[src/rtl/mem_access_unit_pkg.sv]
// mem_pkg: shared encodings for the MEM-stage data-memory access unit.
//   - access size codes used on op_size
//   - FSM state encoding for mem_access_unit
//   - is_misaligned(): natural-alignment test used by the optional
//     misaligned-access exception (MEM_MISALIGN_EXC_EN)
package mem_pkg;

    localparam logic [1:0] SZ_BYTE = 2'b00;
    localparam logic [1:0] SZ_HALF = 2'b01;
    localparam logic [1:0] SZ_WORD = 2'b10;

    typedef enum logic [1:0] {
        S_IDLE = 2'd0,
        S_REQ  = 2'd1,
        S_WAIT = 2'd2,
        S_DONE = 2'd3
    } state_e;

    // Reserved size 2'b11 is checked like a word.
    function automatic logic is_misaligned(input logic [1:0] size, input logic [1:0] a);
        case (size)
            SZ_BYTE: return 1'b0;
            SZ_HALF: return a[0];
            default: return (a != 2'b00);
        endcase
    endfunction

endpackage

[src/rtl/mem_access_unit_lane_align.sv]
// mem_lane_align: combinational byte-lane steering for a 32-bit little-endian
// memory word. Shared with the I-cache refill path.
//   addr_lo_i   in   2  byte offset within the word
//   size_i      in   2  SZ_BYTE / SZ_HALF / SZ_WORD (11 behaves as word)
//   unsigned_i  in   1  zero-extend (1) or sign-extend (0) load data
//   wdata_i     in  32  raw store data
//   rdata_i     in  32  raw memory read word
//   be_o        out  4  byte enables, bit i = lane i
//   wdata_o     out 32  store data replicated across lanes
//   rdata_o     out 32  extracted and extended load data
module mem_lane_align
    import mem_pkg::*;
(
    input  logic [1:0]  addr_lo_i,
    input  logic [1:0]  size_i,
    input  logic        unsigned_i,
    input  logic [31:0] wdata_i,
    input  logic [31:0] rdata_i,
    output logic [3:0]  be_o,
    output logic [31:0] wdata_o,
    output logic [31:0] rdata_o
);

    function automatic logic [31:0] extend8(input logic [7:0] b, input logic uns);
        return uns ? {24'b0, b} : {{24{b[7]}}, b};
    endfunction

    function automatic logic [31:0] extend16(input logic [15:0] h, input logic uns);
        return uns ? {16'b0, h} : {{16{h[15]}}, h};
    endfunction

    logic [7:0]  byte_sel;
    logic [15:0] half_sel;

    always_comb begin
        case (addr_lo_i)
            2'd0:    byte_sel = rdata_i[7:0];
            2'd1:    byte_sel = rdata_i[15:8];
            2'd2:    byte_sel = rdata_i[23:16];
            default: byte_sel = rdata_i[31:24];
        endcase
        // Halfword lane pair is chosen by a[1] only; a[0] is truncated.
        half_sel = addr_lo_i[1] ? rdata_i[31:16] : rdata_i[15:0];

        case (size_i)
            SZ_BYTE: begin
                be_o    = 4'b0001 << addr_lo_i;
                wdata_o = {4{wdata_i[7:0]}};
                rdata_o = extend8(byte_sel, unsigned_i);
            end
            SZ_HALF: begin
                be_o    = addr_lo_i[1] ? 4'b1100 : 4'b0011;
                wdata_o = {2{wdata_i[15:0]}};
                rdata_o = extend16(half_sel, unsigned_i);
            end
            default: begin
                be_o    = 4'b1111;
                wdata_o = wdata_i;
                rdata_o = rdata_i;
            end
        endcase
    end

endmodule

[src/rtl/mem_access_unit.sv]
// mem_access_unit: MEM-stage data-memory access unit with a handshaked,
// variable-latency memory port, lane steering, load extension, pipeline stall
// and bus timeout.
// Optional feature macro: MEM_MISALIGN_EXC_EN -- misaligned half/word accesses
// skip the memory and complete immediately with misalign=1.
//   clk, rst_n        clock / asynchronous active-low reset
//   op_valid, op_we, op_size, op_unsigned, op_addr, op_wdata   MEM-stage op
//   stall             freeze IF..MEM while the access is in flight
//   ld_data           aligned, extended load result (held between captures)
//   done, bus_err     completion pulse / timeout pulse (coincides with done)
//   misalign          misaligned-access flag (0 without MEM_MISALIGN_EXC_EN)
//   mem_req, mem_we, mem_addr, mem_be, mem_wdata   request side
//   mem_gnt, mem_rvalid, mem_rdata                 response side
module mem_access_unit
    import mem_pkg::*;
#(
    parameter int ADDR_W  = 32,
    parameter int TIMEOUT = 16,
    parameter int CNT_W   = 5
) (
    input  logic              clk,
    input  logic              rst_n,
    input  logic              op_valid,
    input  logic              op_we,
    input  logic [1:0]        op_size,
    input  logic              op_unsigned,
    input  logic [ADDR_W-1:0] op_addr,
    input  logic [31:0]       op_wdata,
    output logic              stall,
    output logic [31:0]       ld_data,
    output logic              done,
    output logic              bus_err,
    output logic              misalign,
    output logic              mem_req,
    output logic              mem_we,
    output logic [ADDR_W-3:0] mem_addr,
    output logic [3:0]        mem_be,
    output logic [31:0]       mem_wdata,
    input  logic              mem_gnt,
    input  logic              mem_rvalid,
    input  logic [31:0]       mem_rdata
);

    state_e            state_q;
    logic              we_q;
    logic              uns_q;
    logic [1:0]        size_q;
    logic [ADDR_W-1:0] addr_q;
    logic [31:0]       wdata_q;
    logic [CNT_W-1:0]  cnt_q;
    logic              req_q;
    logic              done_q;
    logic              err_q;
    logic [31:0]       ld_q;

    logic [3:0]        be_w;
    logic [31:0]       wrep_w;
    logic [31:0]       rext_w;
    logic              timeout_w;

    // Steering works on the latched op so request fields stay stable until gnt.
    mem_lane_align u_align (
        .addr_lo_i  (addr_q[1:0]),
        .size_i     (size_q),
        .unsigned_i (uns_q),
        .wdata_i    (wdata_q),
        .rdata_i    (mem_rdata),
        .be_o       (be_w),
        .wdata_o    (wrep_w),
        .rdata_o    (rext_w)
    );

    // Last permitted REQ/WAIT cycle; completion in this cycle still wins.
    assign timeout_w = (cnt_q == CNT_W'(TIMEOUT - 1));

`ifdef MEM_MISALIGN_EXC_EN
    logic mis_q;
    logic misalign_w;
    assign misalign_w = is_misaligned(op_size, op_addr[1:0]);
    assign misalign   = mis_q;
`else
    assign misalign   = 1'b0;
`endif

    always_ff @(posedge clk or negedge rst_n) begin
        if (!rst_n) begin
            state_q <= S_IDLE;
            we_q    <= 1'b0;
            uns_q   <= 1'b0;
            size_q  <= 2'b00;
            addr_q  <= '0;
            wdata_q <= '0;
            cnt_q   <= '0;
            req_q   <= 1'b0;
            done_q  <= 1'b0;
            err_q   <= 1'b0;
            ld_q    <= '0;
`ifdef MEM_MISALIGN_EXC_EN
            mis_q   <= 1'b0;
`endif
        end else begin
            done_q <= 1'b0;
            err_q  <= 1'b0;
`ifdef MEM_MISALIGN_EXC_EN
            mis_q  <= 1'b0;
`endif
            case (state_q)
                S_IDLE: begin
                    if (op_valid) begin
                        we_q    <= op_we;
                        uns_q   <= op_unsigned;
                        size_q  <= op_size;
                        addr_q  <= op_addr;
                        wdata_q <= op_wdata;
                        cnt_q   <= '0;
`ifdef MEM_MISALIGN_EXC_EN
                        if (misalign_w) begin
                            state_q <= S_DONE;
                            done_q  <= 1'b1;
                            mis_q   <= 1'b1;
                        end else begin
                            state_q <= S_REQ;
                            req_q   <= 1'b1;
                        end
`else
                        state_q <= S_REQ;
                        req_q   <= 1'b1;
`endif
                    end
                end
                S_REQ: begin
                    cnt_q <= cnt_q + CNT_W'(1);
                    if (mem_gnt && (we_q || mem_rvalid)) begin
                        req_q   <= 1'b0;
                        state_q <= S_DONE;
                        done_q  <= 1'b1;
                        if (!we_q) ld_q <= rext_w;
                    end else if (timeout_w) begin
                        req_q   <= 1'b0;
                        state_q <= S_DONE;
                        done_q  <= 1'b1;
                        err_q   <= 1'b1;
                        ld_q    <= '0;
                    end else if (mem_gnt) begin
                        req_q   <= 1'b0;
                        state_q <= S_WAIT;
                    end
                end
                S_WAIT: begin
                    cnt_q <= cnt_q + CNT_W'(1);
                    if (mem_rvalid) begin
                        state_q <= S_DONE;
                        done_q  <= 1'b1;
                        ld_q    <= rext_w;
                    end else if (timeout_w) begin
                        state_q <= S_DONE;
                        done_q  <= 1'b1;
                        err_q   <= 1'b1;
                        ld_q    <= '0;
                    end
                end
                S_DONE: begin
                    // op_valid still shows the finished instruction here.
                    state_q <= S_IDLE;
                end
                default: state_q <= S_IDLE;
            endcase
        end
    end

    assign stall     = op_valid && (state_q != S_DONE);
    assign ld_data   = ld_q;
    assign done      = done_q;
    assign bus_err   = err_q;
    assign mem_req   = req_q;
    assign mem_we    = we_q & req_q;
    assign mem_addr  = addr_q[ADDR_W-1:2];
    assign mem_be    = be_w;
    assign mem_wdata = wrep_w;

endmodule

[config.mk]
export PLATFORM = ihp-sg13g2
export DESIGN_NAME = mem_access_unit
export DESIGN_NICKNAME = d
export VERILOG_FILES = /design/src/rtl/mem_access_unit_pkg.sv /design/src/rtl/mem_access_unit_lane_align.sv /design/src/rtl/mem_access_unit.sv
export SDC_FILE = /design/constraint.sdc
export NUM_CORES = 1
export LEC_CHECK = 0
export BUFFER_PORTS_ARGS = -buffer_cell sg13g2_buf_2
export CAP_MARGIN = 20
export CORE_MARGIN = 24
export CORE_UTILIZATION = 40
export DETAILED_ROUTE_END_ITERATION = 10
export HOLD_SLACK_MARGIN = 0.02
export MAX_ROUTING_LAYER = Metal4
export PLACE_DENSITY = 0.69
export REMOVE_ABC_BUFFERS = 1
export SYNTH_ARGS = -nofsm -noshare
export SYNTH_HDL_FRONTEND = slang
export SYNTH_SLANG_ARGS = --single-unit
[constraint.sdc]
create_clock -name clk -period 1.3 [get_ports clk]
set_input_delay 0.325 -clock clk [delete_from_list [all_inputs] [get_ports clk]]
set_output_delay 0.325 -clock clk [all_outputs]
set_load 0.01 [all_outputs]
[ihp-sg13g2_excerpts/config.mk]
# Some lines of ihp-sg13g2/config.mk
# The design's config.mk overrides what is set with ?=.
export DONT_USE_CELLS += \
sg13g2_lgcp_1 \
sg13g2_sighold \
sg13g2_slgcp_1 \
sg13g2_dfrbp_2
export IO_PLACER_V ?= Metal2
export IO_PLACER_H ?= Metal3
export MIN_ROUTING_LAYER    ?= Metal2
export MAX_ROUTING_LAYER    ?= Metal5
[ihp-sg13g2_excerpts/tech.lef]
# Some lines of ihp-sg13g2/lef/sg13g2_tech.lef
LAYER Metal1
  TYPE ROUTING ;
  DIRECTION HORIZONTAL ;
  PITCH 0.42 ;
  WIDTH 0.16 ;
END Metal1
LAYER Metal2
  TYPE ROUTING ;
  DIRECTION VERTICAL ;
  PITCH 0.48 ;
  WIDTH 0.20 ;
END Metal2
LAYER Metal3
  TYPE ROUTING ;
  DIRECTION HORIZONTAL ;
  PITCH 0.42 ;
  WIDTH 0.20 ;
END Metal3
LAYER Metal4
  TYPE ROUTING ;
  DIRECTION VERTICAL ;
  PITCH 0.48 ;
  WIDTH 0.20 ;
END Metal4
LAYER Metal5
  TYPE ROUTING ;
  DIRECTION HORIZONTAL ;
  PITCH 0.42 ;
  WIDTH 0.20 ;
END Metal5
# Some lines of ihp-sg13g2/lef/sg13g2_stdcell.lef
SITE CoreSite
  CLASS CORE ;
  SIZE 0.48 BY 3.78 ;
END CoreSite
[ihp-sg13g2_excerpts/setRC.tcl]
# Some lines of ihp-sg13g2/setRC.tcl
# kohm/um and pF/um, for estimates until the routed wires are extracted.
set_layer_rc -layer Metal2 -resistance 2.53519E-03 -capacitance 1.69121E-04
set_layer_rc -layer Metal3 -resistance 1.54329E-03 -capacitance 1.82832E-04
set_layer_rc -layer Metal4 -resistance 6.31424E-04 -capacitance 1.66454E-04
set_layer_rc -layer Metal5 -resistance 6.84051E-04 -capacitance 8.57431E-05
set_wire_rc -signal -resistance 2.07259E-03 -capacitance 1.73072E-04
set_wire_rc -clock -resistance 2.48603E-03 -capacitance 1.44812E-04
[ihp-sg13g2_excerpts/cells.lib]
/* Parts of the Liberty data used for synthesis and timing (excerpt, values as in the source).
   Cells: for some kinds of gate, the type with the most total area after synthesis of run 1. It
   also covers part of the worst setup path after layout of run 1. Delay tables are given for some
   arcs of that path. Where several tables fit an arc's edges, the slowest sets its delay; tables
   that set no delay on this path are left out. The other tables are samples, cut to their first
   index points. Everything else is left out. */
/* ihp-sg13g2/lib/sg13g2_stdcell_typ_1p20V_25C.lib */
library (sg13g2_stdcell_typ_1p20V_25C) {
  delay_model : table_lookup;
  capacitive_load_unit (1,pf);
  leakage_power_unit : "1pW";
  time_unit : "1ns";
  voltage_unit : "1V";
  nom_temperature : 25;
  nom_voltage : 1.2;
  operating_conditions (sg13g2_stdcell_typ_1p20V_25C) {
    process : 1;
    temperature : 25;
    voltage : 1.2;
  }
  power_lut_template (POWER_7x7ds1) {
    variable_1 : input_transition_time;
    variable_2 : total_output_net_capacitance;
  }
  lu_table_template (TIMING_DELAY_7x7ds1) {
    variable_1 : input_net_transition;
    variable_2 : total_output_net_capacitance;
  }
  power_lut_template (passive_POWER_7x1ds1) {
    variable_1 : input_transition_time;
  }
  cell (sg13g2_a21o_1) {
    area : 12.7008;
    pin (X) {
      direction : "output";
      function : "((A1*A2)+B1)";
      max_capacitance : 0.3;
      timing () {
        related_pin : "A1";
        timing_sense : positive_unate;
        timing_type : combinational;
        when : "!B1";
        cell_fall (TIMING_DELAY_7x7ds1) {
          index_1 ("0.0186, 0.0966, 0.174, 0.3294, 0.6408, 1.263, 2.5074");
          index_2 ("0.001, 0.0234, 0.039, 0.0648, 0.108, 0.18, 0.3");
          values ( \
            "0.0920313, 0.15567, 0.191379, 0.249237, 0.345431, 0.50541, 0.771917", \
            "0.121914, 0.18623, 0.222115, 0.27992, 0.376049, 0.536137, 0.802504", \
            "0.142003, 0.208081, 0.244239, 0.302252, 0.39852, 0.558587, 0.824769", \
            "0.171254, 0.24099, 0.277612, 0.336056, 0.432499, 0.592608, 0.85904", \
            "0.209216, 0.28636, 0.324124, 0.382978, 0.479533, 0.63979, 0.906487", \
            "0.254496, 0.345753, 0.386177, 0.447115, 0.543385, 0.703412, 0.970003", \
            "0.310362, 0.422948, 0.468375, 0.53322, 0.633791, 0.795325, 1.06228" \
          );
        }
      }
    }
    pin (A1) {
      direction : "input";
      capacitance : 0.00271758;
    }
    pin (A2) {
      direction : "input";
      capacitance : 0.00280734;
    }
    pin (B1) {
      direction : "input";
      capacitance : 0.00263163;
    }
  }
  cell (sg13g2_buf_8) {
    area : 23.5872;
    pin (X) {
      direction : "output";
      function : "A";
      max_capacitance : 2.4;
      timing () {
        related_pin : "A";
        timing_sense : positive_unate;
        timing_type : combinational;
        cell_fall (TIMING_DELAY_7x7ds1) {
          index_1 ("0.0186, 0.0966, 0.174, 0.3294, 0.6408, 1.263, 2.5074");
          index_2 ("0.001, 0.1872, 0.312, 0.5184, 0.864, 1.44, 2.4");
          values ( \
            "0.0630408, 0.128584, 0.164302, 0.222447, 0.319423, 0.480942, 0.749679", \
            "0.100198, 0.166951, 0.202729, 0.260967, 0.357986, 0.519298, 0.787991", \
            "0.124937, 0.193854, 0.229647, 0.287936, 0.384826, 0.546217, 0.814808", \
            "0.160674, 0.234479, 0.270332, 0.328381, 0.425315, 0.58644, 0.855168", \
            "0.209615, 0.292884, 0.329405, 0.386781, 0.483137, 0.643491, 0.912004", \
            "0.270826, 0.368124, 0.405768, 0.465241, 0.5607, 0.720198, 0.98756", \
            "0.347584, 0.465706, 0.509064, 0.569767, 0.666411, 0.82741, 1.09411" \
          );
        }
      }
    }
    pin (A) {
      direction : "input";
      capacitance : 0.00856578;
    }
  }
  cell (sg13g2_dfrbpq_1) {
    area : 48.9888;
    cell_leakage_power : 510.516;
    pin (Q) {
      direction : "output";
      function : "IQ";
      max_capacitance : 0.3;
    }
    pin (CLK) {
      direction : "input";
      capacitance : 0.00276968;
      internal_power () {
        rise_power (passive_POWER_7x1ds1) {
          index_1 ("0.0186, 0.0966");
          values ( \
            "0.0110468, 0.0106605" \
          );
        }
      }
    }
    pin (D) {
      direction : "input";
      capacitance : 0.00141962;
    }
    pin (RESET_B) {
      direction : "input";
      capacitance : 0.00508666;
    }
    ff (IQ,IQN) {
      clear : "RESET_B'";
      clocked_on : "CLK";
      next_state : "D";
    }
  }
  cell (sg13g2_dfrbpq_2) {
    area : 50.8032;
    pin (Q) {
      direction : "output";
      function : "IQ";
      max_capacitance : 0.6;
      timing () {
        related_pin : "CLK";
        timing_sense : non_unate;
        timing_type : rising_edge;
        cell_fall (TIMING_DELAY_7x7ds1) {
          index_1 ("0.0186, 0.0966, 0.174, 0.3294, 0.6408, 1.263, 2.5074");
          index_2 ("0.001, 0.0468, 0.078, 0.1296, 0.216, 0.36, 0.6");
          values ( \
            "0.166796, 0.229169, 0.264228, 0.321604, 0.417295, 0.576601, 0.841756", \
            "0.204373, 0.266674, 0.301771, 0.359087, 0.454836, 0.614001, 0.879566", \
            "0.229688, 0.291984, 0.327085, 0.384473, 0.480137, 0.639458, 0.904642", \
            "0.266348, 0.328652, 0.363775, 0.42114, 0.516847, 0.676008, 0.941281", \
            "0.317347, 0.379652, 0.414753, 0.472102, 0.567793, 0.727, 0.992259", \
            "0.386113, 0.448498, 0.483598, 0.540978, 0.636648, 0.795895, 1.06114", \
            "0.47277, 0.535037, 0.570129, 0.627507, 0.723248, 0.882508, 1.14765" \
          );
        }
      }
    }
    pin (CLK) {
      direction : "input";
      capacitance : 0.00277906;
    }
    pin (D) {
      direction : "input";
      capacitance : 0.00142328;
    }
    pin (RESET_B) {
      direction : "input";
      capacitance : 0.00513072;
    }
    ff (IQ,IQN) {
      clear : "RESET_B'";
      clocked_on : "CLK";
      next_state : "D";
    }
  }
  cell (sg13g2_mux2_1) {
    area : 18.144;
    cell_leakage_power : 246.339;
    pin (X) {
      direction : "output";
      function : "(!S*A0)+(S*A1)";
      max_capacitance : 0.3;
      internal_power () {
        related_pin : "S";
        rise_power (POWER_7x7ds1) {
          index_1 ("0.0186, 0.0966");
          index_2 ("0.001, 0.0234, 0.039");
          values ( \
            "0.00907677, 0.00945737, 0.00948487", \
            "0.00898543, 0.00934673, 0.00940513" \
          );
        }
      }
    }
    pin (A0) {
      direction : "input";
      capacitance : 0.00278055;
    }
    pin (A1) {
      direction : "input";
      capacitance : 0.00288461;
    }
    pin (S) {
      direction : "input";
      capacitance : 0.00505031;
    }
  }
  cell (sg13g2_o21ai_1) {
    area : 9.072;
    cell_leakage_power : 126.64;
    pin (Y) {
      direction : "output";
      function : "!((A1+A2)*B1)";
      max_capacitance : 0.3;
    }
    pin (A1) {
      direction : "input";
      capacitance : 0.00337155;
    }
    pin (A2) {
      direction : "input";
      capacitance : 0.0033406;
    }
    pin (B1) {
      direction : "input";
      capacitance : 0.00320963;
    }
  }
}
== Yosys cells after proc, flatten, opt, wreduce, memory -nomap -nowiden ==
Cells that the tools add are included.

* Reduce and logical (&&, ||, !) cells: 15
* Muxes and demuxes: 34
* Divide/modulo/power cells: 0
* Magnitude comparators: 0
* Shifts and indexed selects: 1
* Bitwise gates (word level): 1
* $add $sub $neg: 1
* $mul: 0
* Eq/ne operators: 12

{| class="wikitable"
|+ Operator list
! operator !! number
|-
| $mux W32 || 6
|-
| $pmux W32 S2 || 3
|-
| $pmux W8 S3 || 1
|-
| $mux W16 || 1
|-
| $mux W2 || 6
|-
| $pmux W5 S2 || 1
|-
| $mux W1 || 9
|-
| $pmux W2 S4 || 1
|-
| $pmux W4 S2 || 1
|-
| $eq A2 B1 Y1 const B || 3
|-
| $eq A2 B2 Y1 const B || 3
|-
| $logic_not A2 Y1 || 3
|-
| $ne A3 B3 Y1 const B || 2
|-
| $pmux W1 S2 || 3
|-
| $reduce_and A2 Y1 || 3
|-
| $reduce_and A3 Y1 || 2
|-
| $reduce_bool A2 Y1 || 3
|-
| $add A5 B1 Y5 const B || 1
|-
| $eq A5 B4 Y1 const B || 1
|-
| $mux W5 || 1
|-
| $mux W4 || 1
|-
| $ne A2 B2 Y1 const B || 2
|-
| $ne A4 B4 Y1 const B || 1
|-
| $shl A1 B2 Y4 const A || 1
|-
| 4 further kinds || 5
|}

* Flip-flop bits (word level): 110
* Logic and storage cells: 75
* Input bits: 105
* Output and inout port bits: 104
* RAM bits: 0
* Bits in read-only memories: 0
* Memories: 0
* Bits in latches: 0

== Depth between registers and ports, before layout ==
Gate-level depths: netlist of run 1.

* Depth in word-level cells: 7
* Mapped depth: 7
* Gate-level depth less buffers: 4

== Cells and area by module ==
Synthesis of run 1 repeated with hierarchy kept, for this count alone.

* Cells, all modules: 552
* Area total of the unflattened synthesis: 10310.5 µm²

{| class="wikitable"
|+ By module, submodules not included
! module !! cells an instance !! area an instance (µm²) !! seq. area each (µm²) !! instances
|-
| mem_access_unit || 383 || 8531.2 || 5388.8 || 1
|-
| mem_lane_align || 169 || 1779.3 || 0.0 || 1
|}

== Worst setup path after synthesis of run 1 ==
No wires, ideal clock.

* Kind: reg-to-output
* Start: register size_q[0]
* End: output mem_wdata[30]
* Buffers on the path: 3
* Stages on the path, launching flop included: 6
* Data required time: 975 ps
* Data arrival time: 864 ps
* Setup slack: 111 ps
* Cells stage by stage: dfrbpq_1 -> buf_1 -> buf_2 -> buf_1 -> a21oi_1 -> o21ai_1

* Longest elaborated chain between the ends: 2
* Elaborated cells between the ends (all ways): 3
* Classes of those cells: 1 x eq/ne; 1 x mux; 1 x reduce/logical

{| class="wikitable"
|+ RTL lines
! element !! line !! RTL
|-
| start, declared || mem_access_unit.sv:47 || <nowiki>logic [1:0] size_q;</nowiki>
|-
| start signal, assigned || mem_access_unit.sv:112 || <nowiki>size_q <= op_size;</nowiki>
|-
| $eq A2 B1 Y1 or $logic_not A2 Y1 (tied branches) || mem_access_unit_lane_align.sv:45 || <nowiki>case (size_i)</nowiki>
|-
| $pmux W32 S2 * || mem_access_unit_lane_align.sv:45 ||
|-
| end, declared || mem_access_unit.sv:38 || <nowiki>output logic [31:0] mem_wdata,</nowiki>
|}

Mark *: on every way between the ends. The rest lies on a longest branch, timed or not.

== Worst setup path in the final report of run 1 ==
* Start: register size_q[0]
* End: output mem_be[2]

* Longest elaborated chain between the ends: 2
* Elaborated cells between the ends (all ways): 3
* Classes of those cells: 1 x eq/ne; 1 x mux; 1 x reduce/logical

{| class="wikitable"
|+ RTL lines
! element !! line !! RTL
|-
| $eq A2 B1 Y1 or $logic_not A2 Y1 (tied branches) || mem_access_unit_lane_align.sv:45 ||
|-
| $pmux W4 S2 * || mem_access_unit_lane_align.sv:45 ||
|-
| end, declared || mem_access_unit.sv:37 || <nowiki>output logic [3:0] mem_be,</nowiki>
|}

Marks and branches as above.

== The excerpt's cells in the synthesized netlist of run 1 ==
{| class="wikitable"
|+ Instances and area
! cell !! number !! area (µm²)
|-
| dfrbpq_1 || 110 || 5388.8
|-
| mux2_1 || 93 || 1687.4
|-
| o21ai_1 || 84 || 762.0
|-
| a21o_1 || 5 || 63.5
|-
| buf_8 || 1 || 23.6
|-
| other types (25) || 258 || 2429.0
|-
| total || 551 || 10354.3
|}

== Slew, load and delay along the final worst setup path of run 1 ==
Loads are pin plus wire capacitance. Wire resistance can move a delay away from a plain table lookup.

* Kind: reg-to-output
* Clock arrival at the launching flip-flop: 0.3043 ns

{| class="wikitable"
|+ Arc by arc
! cell !! pins !! transitions !! wire delay to the input (ns) !! input slew (ns) !! fanout !! output load (pF) !! arc delay (ns) !! output arrival (ns)
|-
| dfrbpq_2 || CLK->Q || rise->fall || 0.0000 || 0.0300 || 5 || 0.0281 || 0.2091 || 0.5134
|-
| buf_4 || A->X || fall->fall || 0.0003 || 0.0555 || 1 || 0.0152 || 0.0900 || 0.6037
|-
| buf_8 || A->X || fall->fall || 0.0003 || 0.0273 || 5 || 0.0297 || 0.0771 || 0.6811
|-
| buf_8 || A->X || fall->fall || 0.0007 || 0.0262 || 3 || 0.0115 || 0.0704 || 0.7522
|-
| nand2b_1 || A_N->Y || fall->fall || 0.0001 || 0.0202 || 2 || 0.0084 || 0.0951 || 0.8474
|-
| a21o_1 || A1->X || fall->fall || 0.0001 || 0.0641 || 1 || 0.0092 || 0.1328 || 0.9802
|-
| buf_2 || A->X || fall->fall || 0.0001 || 0.0443 || 1 || 0.0170 || 0.0945 || 1.0748
|}

* Data arrival time: 1.0752 ns
* Data required time: 0.9750 ns
* Setup slack: -0.1002 ns

==> results of run 1 <==
-- layout make-up --
type / count / area, um^2
flip-flops and latches: 110 / 5390
inverters: 11 / 59.9
multi-input cells: 339 / 4210
clock buffers: 17 / 749
fillers: 1364 / 11300
tie cells: 1 / 7.26
repair buffers: 318 / 3140
clock inverters: 2 / 10.9
-- how the worst max path moves through the flow --
stage | cells after the start | from | end | slack [ns]
finish | 6 | size_q[0] | mem_be[2] | -0.10
global route | 6 | size_q[0] | mem_be[2] | -0.19
CTS | 6 | size_q[0] | mem_wdata[28] | -0.08
detailed placement | 6 | mem_gnt | ld_data[20] | -0.04
global placement | 6 | mem_gnt | ld_data[19] | -0.005
floorplan | 3 | state_q[1] | addr_q[0] | -1.10
-- worst max-delay path, stage by stage (launching register included) --
cell	delay [ns]
dfrbpq_2	0.21
buf_4	0.09
buf_8	0.08
buf_8	0.07
nand2b_1	0.10
a21o_1	0.13
buf_2	0.09
-- layer usage --
metal / vias to the layer above / global-route usage [%] / part of all wire [%]
Metal2: 2306 / 17.5 / 49
Metal3: 129 / 13.9 / 49
Metal4: 0 / 0.0493 / 2.2
Metal1: 2530 / - / -
Metal5: - / - / 0
-- Yosys cell counts, drive strengths merged, types with 4 or more instances --
master    n
and3     11
nand2    24
a22oi    12
mux2     93
a21o      5
inv      11
dfrbpq  110
a221oi   32
and2     10
nor2b    21
o21ai    84
a21oi    13
and4      9
nand3     4
nor2      9
buf      90
-- repair_timing --
action / 4_1_cts / 5_1_grt
gates cloned: 0 / 0
pin swaps: 5 / 6
gates resized for setup: 20 / 17
setup buffers: 11 / 11
setup endpoints to repair: 28 / 50
endpoints found under the hold margin: 0 / 0
-- kinds of logic (layout without fill, tap and decap cells) --
group	after synthesis	count (layout)	synth area share, %
AOI/OAI and AO/OA	146	146	14.9
other	1	1	0.0701
buffers and inverters	101	348	7.38
and+or+nand+nor	99	99	9.22
muxes	93	93	16.3
DFF	110	110	52.0
xor gates and xnor gates	1	1	0.140
-- stage by stage --
step	setup slack [ns]	hold WS, ns	total power [mW]
3_3_place_gp	-0.00503	0.284	13.7
5_1_grt	-0.188	0.139	18.0
4_1_cts	-0.0841	0.193	16.9
2_1_floorplan	-1.10	0.267	10.9
6_report	-0.100	0.211	17.1
3_5_place_dp	-0.0352	0.289	13.9
-- flip-flops by register name, summed over array words and instances, names as in the netlist --
| register | cells |
|---|---|
| ld_data | 32 |
| we_q | 1 |
| addr_q | 32 |
| size_q | 2 |
| done | 1 |
| bus_err | 1 |
| uns_q | 1 |
| mem_req | 1 |
| wdata_q | 32 |
| cnt_q | 5 |
| state_q | 2 |
-- power groups by stage --
stage	clock network, mW	registers [mW]	logic (mW)
2_1_floorplan	0	7.85	3.09
3_3_place_gp	0	7.57	6.13
3_5_place_dp	0	7.61	6.25
4_1_cts	2.83	7.59	6.51
5_1_grt	2.96	7.74	7.29
6_report	2.78	7.58	6.72
==> impl_metrics.toml, run 1 <==
[run_status]
status = "complete, but fails checks"
violations = "fanout limit, setup timing"

[layout]
diodes = 0
syn_to_final_growth_pct = 31.1
nNetsFinal = 903
final_cells = 798
drive_gt1_share_pct = 35.8
final_common_cell = "buf_2"
postLayoutCellArea_um2 = 13600
final_util_pct = 54.5
mostFrequentLayoutCells = "buf_2, dfrbpq_1, mux2_1"

[floorplanning]
die_area_um2 = 43600
core_area_um2 = 24900
dieHeight_um = 209
placementRows = 41
io_pins = 209
initial_core_util_pct = 41.6
fp.dieW_um = 209
taps = 0

[yosys]
ys_ff_latch = 110
synth_top_area_share_pct = 52.0
yosysUniqueCellTypes = 30
synthFlopType = "dfrbpq_1"
synthCells = 551
yosysTopAreaCell = "dfrbpq_1"
syn_area_um2 = 10400
ys_seq_area_share_pct = 52.0
yosys_warnings = 1
syn_area_per_cell_um2 = 18.8
synthTopCellsByArea = "dfrbpq_1, mux2_1, o21ai_1"

[sta]
drv_fanout = 1
slew_headroom_pct = 86.6
max_freq_mhz = 714
rsz0062_at_grt = "true"
drv_slew = 0
setup_viol = 21
fin_crit_ns = 1.40
fin_ws_ns = -0.100
finalCritPeriodShare_pct = 108
worstMarginPinSlew_ns = 0.335
tns_ns = -0.937
skew_ns = 0.0184
hold_violations = 0

[worst_hold_path]
hold-path-endpoint = "addr_q[1]"
whs_path_depth = 2
worstHoldStart = "op_addr[1]"
holdCritPathClass = "in2reg"

[grt]
grt-ovfl-total = 0
grt_pass1_vias = 5221
grt_start_max_net_pins = 17
grt_pass1_wl_um = 38700
grt_antenna_before_repair = 0
grt_util_all_layers_pct = 10.8

[drt]
vias = 4965
drt-metal2-wl_um = 12900
routed-wl-metal4_um = 592
ant_nets = 0
post_drt_via_cell_ratio = 6.22
drt-initial-drc-count = 248
wire_per_inst_um = 33.1
dr.pass1.iters = 4
drc = 0
drt-total-wl_um = 26400
metal3_length_um = 13000

[place]
place.gp.congestion = 0.772
place_inst = 759
post_dp_cell_area_um2 = 12400
hpwl_um = 21700
io_buffer_count = 207

[clock_network]
ctsHoldBuffers = 0
clk_pin_slew_ns = 0.03
htreeDepth = 4
cts.root.buffer_cell = "buf_8"
worstSkewPairLatency_ns = 0.31
numCtsBuffers = 17
tritoncts = "done"
cts.path.max_buffers = 2
cts_sinks = 110

[power_and_ir_drop]
seqPwrFrac_pct = 44.4
switching_share_pct = 28.4
leakage_nw = 813
pwr_density_cell_nw_per_um2 = 1260
pwr-share-comb_pct = 39.4
pwr-share-clk_pct = 16.3
ir_drop_uv = 14100
p_switching_mw = 4.84
p_int_mw = 12.2

[setup_path]
timing.rr.start = "size_q[1]"
path_class = "reg2out"
critical_path_arrival_ns = 1.08
rr_worst_depth = 9
start_kind = "flop"
regToRegSetupSlack_ns = 0.04
cp-end-kind = "output pin"
required_ns = 0.98
crit_fanout = 5
r2r-end = "ld_data[22]"

[job]
cap_violations = 0
No activity file was read; power rests on OpenSTA's default activity.
==> run 2: changes to the inputs <==
CORE_MARGIN = 20   (was 24)
SKIP_LAST_GASP = 1   (was not set)
==> impl_metrics.toml, run 2 (synthesis results as in run 1) <==
[layout]
mostFrequentLayoutCells = "buf_2, dfrbpq_1, mux2_1"
nNetsFinal = 899
drive_gt1_share_pct = 35.3
syn_to_final_growth_pct = 30.8
fillers = 1339
diodes = 0
final_common_cell = "buf_2"

[sta]
max_freq_mhz = 740
finalCritPeriodShare_pct = 104
fin_ws_ns = -0.0517
drv_slew = 0
fin_crit_ns = 1.35
drv_fanout = 1
hold_ws_ns = 0.215
slew_headroom_pct = 90.1
skew_ns = 0.00314
setup_viol = 16
hold_violations = 0
tns_ns = -0.512
rsz0062_at_grt = "true"
worstMarginPinSlew_ns = 0.249

[power_and_ir_drop]
pwr-share-comb_pct = 39.4
ir_drop_uv = 12300
seqPwrFrac_pct = 44.3
p_total_mw = 17.2
p_switching_mw = 4.91
leakage_nw = 816
p_int_mw = 12.3
switching_share_pct = 28.6
pwr-share-clk_pct = 16.4
pwr_density_cell_nw_per_um2 = 1270

[floorplanning]
dieHeight_um = 201
placementRows = 41
fp.dieW_um = 201
initial_core_util_pct = 41.7
core_area_um2 = 24800
io_pins = 209
die_area_um2 = 40400
taps = 0

[run_status]
violations = "fanout limit, setup timing"
status = "complete, but fails checks"

[setup_path]
worst-path-buf-inv = 3
cp-end-kind = "output pin"
r2r-end = "ld_data[17]"
rr_worst_depth = 7
max_stage_delay_ns = 0.20
start_kind = "flop"
path_cells = "buf_8, buf_16, nor2b_2, a21oi_1, o21ai_1, buf_2"
required_ns = 0.98
cp_top_family = "buffers and inverters"
regToRegSetupSlack_ns = 0.08
crit_fanout = 7
critical_path_arrival_ns = 1.03
slowest_stage = "dfrbpq_2"
path_class = "reg2out"
timing.rr.start = "size_q[0]"

[grt]
grt_util_all_layers_pct = 11.9
grt_start_max_net_pins = 17
grt-ovfl-total = 0
grt_pass1_wl_um = 39100
grt_pass1_vias = 5461
grt_antenna_before_repair = 0

[clock_network]
cts_sinks = 110
ctsHoldBuffers = 0
htreeDepth = 4
tritoncts = "done"
numCtsBuffers = 17
cts.root.buffer_cell = "buf_8"
cts.path.max_buffers = 2
worstSkewPairLatency_ns = 0.30
clk_pin_slew_ns = 0.03

[drt]
drt-total-wl_um = 26400
post_drt_via_cell_ratio = 6.30
drt-initial-drc-count = 302
ant_nets = 0
vias = 5001
routed-wl-metal4_um = 664
drc = 0
metal3_length_um = 13500
wire_per_inst_um = 33.2
drt-metal2-wl_um = 12200
dr.pass1.iters = 4

[place]
io_buffer_count = 207
hpwl_um = 21400
place.gp.congestion = 0.796

[worst_hold_path]
hold-path-endpoint = "wdata_q[23]"
holdCritPathClass = "in2reg"
worstHoldStart = "op_wdata[23]"
whs_path_depth = 2

[job]
cap_violations = 0
run 2: cell count changes in the layout (fill, tap and decap cells not counted), sizes merged:
| cell | delta |
|---|---|
| buf | -4 |
run 2: worst max path at each step:
stage | start | endpoint | slack [ns] | depth (start not counted)
after global placement | mem_rdata[31] | ld_data[23] | 0.11 | 6
after CTS | size_q[0] | mem_wdata[25] | -0.08 | 6
after detailed placement | mem_gnt | ld_data[11] | -0.20 | 9
final | size_q[0] | mem_wdata[25] | -0.05 | 6
after global routing | size_q[0] | mem_wdata[25] | -0.14 | 6
after floorplan | state_q[1] | addr_q[0] | -1.10 | 3
run 2: timing repair:
action                     CTS  global route
setup endpoints to repair   35            31
setup buffers               11             1
resized for setup           28            16
pin swaps                    6             6
run 2: area by class of cell:
| cell class | count | area, um^2 | share of cell area (%) |
|---|---|---|---|
| inverters | 11 | 59.9 | 0.442 |
| flip-flops and latches | 110 | 5400 | 39.8 |
| clock inverters | 2 | 10.9 | 0.0804 |
| repair buffers | 314 | 3120 | 23.0 |
| tie cells | 1 | 7.26 | 0.0536 |
| clock buffers | 17 | 749 | 5.53 |
| multi-input cells | 339 | 4210 | 31.0 |
run 2: power groups by stage:
stage          registers [mW]  logic [mW]  clock network (mW)
2_1_floorplan            7.85        3.09                   0
3_5_place_dp             7.62        6.20                   0
5_1_grt                  7.75        7.30                2.97
6_report                 7.60        6.76                2.81
4_1_cts                  7.60        6.54                2.86
3_3_place_gp             7.58        6.05                   0
run 2: per-stage QoR:
stage	instances	util, %	instance area (um^2)	setup WS, ns
floorplan	461	-	9650	-1.10
detailed placement	765	49.9	12400	-0.197
global route	794	54.5	13500	-0.137
CTS	793	53.9	13400	-0.0810
finish	794	54.5	13500	-0.0517
global placement	762	49.8	12400	0.110
run 2: layer usage:
layer / global-route usage [%] / up-vias / part of all wire [%]
Metal3: 15.6 / 119 / 51
Metal5: - / - / 0
Metal2: 19.1 / 2358 / 46
Metal1: - / 2524 / -
Metal4: 0.0665 / 0 / 2.5
==> run 3: changes to the inputs <==
ABC_AREA = 1   (was not set)
SYNTH_HIERARCHICAL = 1   (was not set)
==> impl_metrics.toml, run 3 <==
[layout]
nNetsFinal = 949
final_util_pct = 53.4
final_common_cell = "buf_2"
fillers = 1398
mostFrequentLayoutCells = "buf_2, nand2_1, dfrbpq_1"
syn_to_final_growth_pct = 28.8
drive_gt1_share_pct = 41.7
diodes = 0

[floorplanning]
taps = 0
placementRows = 41
die_area_um2 = 40200
initial_core_util_pct = 41.5
io_pins = 209
core_area_um2 = 24800
dieHeight_um = 201
fp.dieW_um = 201

[yosys]
ys_ff_latch = 110
synth_compound_area_share_pct = 2.82
ys_top_cells_by_count = "nand2_1, dfrbpq_1, mux2_1, nand2_2, buf_1"
yosys_warnings = 4
yosysUniqueCellTypes = 23
synthXorXnorAreaFrac_pct = 0.282
synth_top_area_share_pct = 52.3
ys_seq_area_share_pct = 52.3
yosysMostFrequentCell = "nand2_1"
synth-simple-area-share_pct = 23.1
yosysTopAreaCell = "dfrbpq_1"
syn_area_um2 = 10300
synthTopCellsByArea = "dfrbpq_1, mux2_1, nand2_1"
synthCells = 600
synthMuxAreaShare_pct = 13.4
synth_comb_area_leader = "simple AND/OR/NAND/NOR gates"
synthFlopType = "dfrbpq_1"
syn_area_per_cell_um2 = 17.2

[setup_path]
critical_path_arrival_ns = 1.01
cp_top_family = "buffers and inverters"
rr_worst_depth = 12
path_class = "reg2out"
path_cells = "buf_1, buf_2, buf_8, mux2_1, buf_2"
cp-end-kind = "output pin"
timing.rr.start = "size_q[0]"
worst-path-buf-inv = 4
cp.depth = 5
slowest_stage = "dfrbpq_2"
cp_common_cell = "buf_2"
required_ns = 0.98
startpoint = "size_q[1]"
crit_fanout = 8
regToRegSetupSlack_ns = 0.09
r2r-end = "ld_data[27]"
start_kind = "flop"
max_stage_delay_ns = 0.20
worstSetupEndpoint = "mem_wdata[19]"

[drt]
drt-total-wl_um = 23800
vias = 4461
drc = 0
highest_layer = "Metal4"
post_drt_via_cell_ratio = 5.29
dr.pass1.iters = 4
metal3_length_um = 12600
drt-initial-drc-count = 119
routed-wl-metal4_um = 91
drt-metal2-wl_um = 11100
ant_nets = 0
wire_per_inst_um = 28.2

[grt]
grt_antenna_before_repair = 0
grt_start_max_net_pins = 17
grt_util_all_layers_pct = 10.9
grt_pass1_vias = 4893
grt_pass1_wl_um = 34600
grt-ovfl-total = 0

[run_status]
status = "complete, but fails checks"
violations = "fanout limit, setup timing"

[clock_network]
numCtsBuffers = 17
htreeDepth = 4
cts_sinks = 110
cts.path.max_buffers = 2
tritoncts = "done"
worstSkewPairLatency_ns = 0.30
ctsHoldBuffers = 0
cts.root.buffer_cell = "buf_8"
clk_pin_slew_ns = 0.03

[power_and_ir_drop]
p_total_mw = 16.7
pwr_density_cell_nw_per_um2 = 1260
ir_drop_uv = 28300
leakage_nw = 824

[worst_hold_path]
holdCritPathClass = "in2reg"

[sta]
slew_headroom_pct = 91.0
fin_ws_ns = -0.0301
setup_viol = 16
rsz0062_at_grt = "true"
drv_slew = 0
hold_violations = 0
drv_fanout = 1
fin_crit_ns = 1.33
finalCritPeriodShare_pct = 102
worstMarginPinSlew_ns = 0.226
max_freq_mhz = 752
skew_ns = 0.00178

[place]
hpwl_um = 19600
place.gp.congestion = 0.799
io_buffer_count = 207

[job]
cap_violations = 0
==> run 3: worst min path at each step <==
stage	start	endpoint	slack, ns	depth (start not counted)
3_5_place_dp	ld_data[9]	ld_data[9]	0.28	2
3_3_place_gp	ld_data[3]	ld_data[3]	0.28	2
2_1_floorplan	cnt_q[4]	cnt_q[4]	0.26	1
5_1_grt	op_addr[31]	addr_q[31]	0.19	2
4_1_cts	op_addr[8]	addr_q[8]	0.20	2
6_report	op_addr[20]	addr_q[20]	0.22	2
==> run 3: logic make-up after synthesis <==
kind of cell           after synthesis
AND/OR/NAND/NOR                    280
buffers and inverters               99
other                                1
AO/OA/AOI/OAI                       32
flip-flops                         110
XOR/XNOR                             2
multiplexers                        76
==> run 3: through the flow <==
stage / cells / hold WS (ns) / cell area, um^2 / TNS [ns] / worst slack [ns]
2_1_floorplan: 535 / 0.265 / 9660 / -81.25 / -0.943
3_3_place_gp: 805 / 0.276 / 12200 / 0 / 0.00569
3_5_place_dp: 805 / 0.278 / 12200 / -0.270 / -0.0317
4_1_cts: 837 / 0.197 / 13200 / -0.436 / -0.0449
5_1_grt: 844 / 0.191 / 13300 / -2.01 / -0.112
6_report: 844 / 0.218 / 13300 / -0.273 / -0.0301
==> run 3: what timing repair did <==
item	CTS	global route
pin swaps	4	5
resized for setup	33	16
setup buffers	13	10
setup endpoints to repair	28	47
==> run 3: routing by layer <==
metal   track usage [%]  vias up
Metal5                -        -
Metal2             16.4     1968
Metal3             15.1       25
Metal1                -     2468
Metal4                0        0
==> run 3: power by group <==
part           total, mW  switching [mW]  internal, mW
clock network       2.80           0.950          1.85
logic               6.37            3.18          3.19
registers           7.50           0.680          6.82
==> run 3: layout make-up <==
type | instances | area (um^2) | area share [%]
Multi-Input combinational cell | 390 | 4130 | 31.1
Tie cell | 1 | 7.26 | 0.0547
Inverter | 34 | 203 | 1.53
Timing Repair Buffer | 290 | 2780 | 21.0
Clock buffer | 17 | 749 | 5.64
Clock inverter | 2 | 10.9 | 0.0820
Sequential cell | 110 | 5390 | 40.6
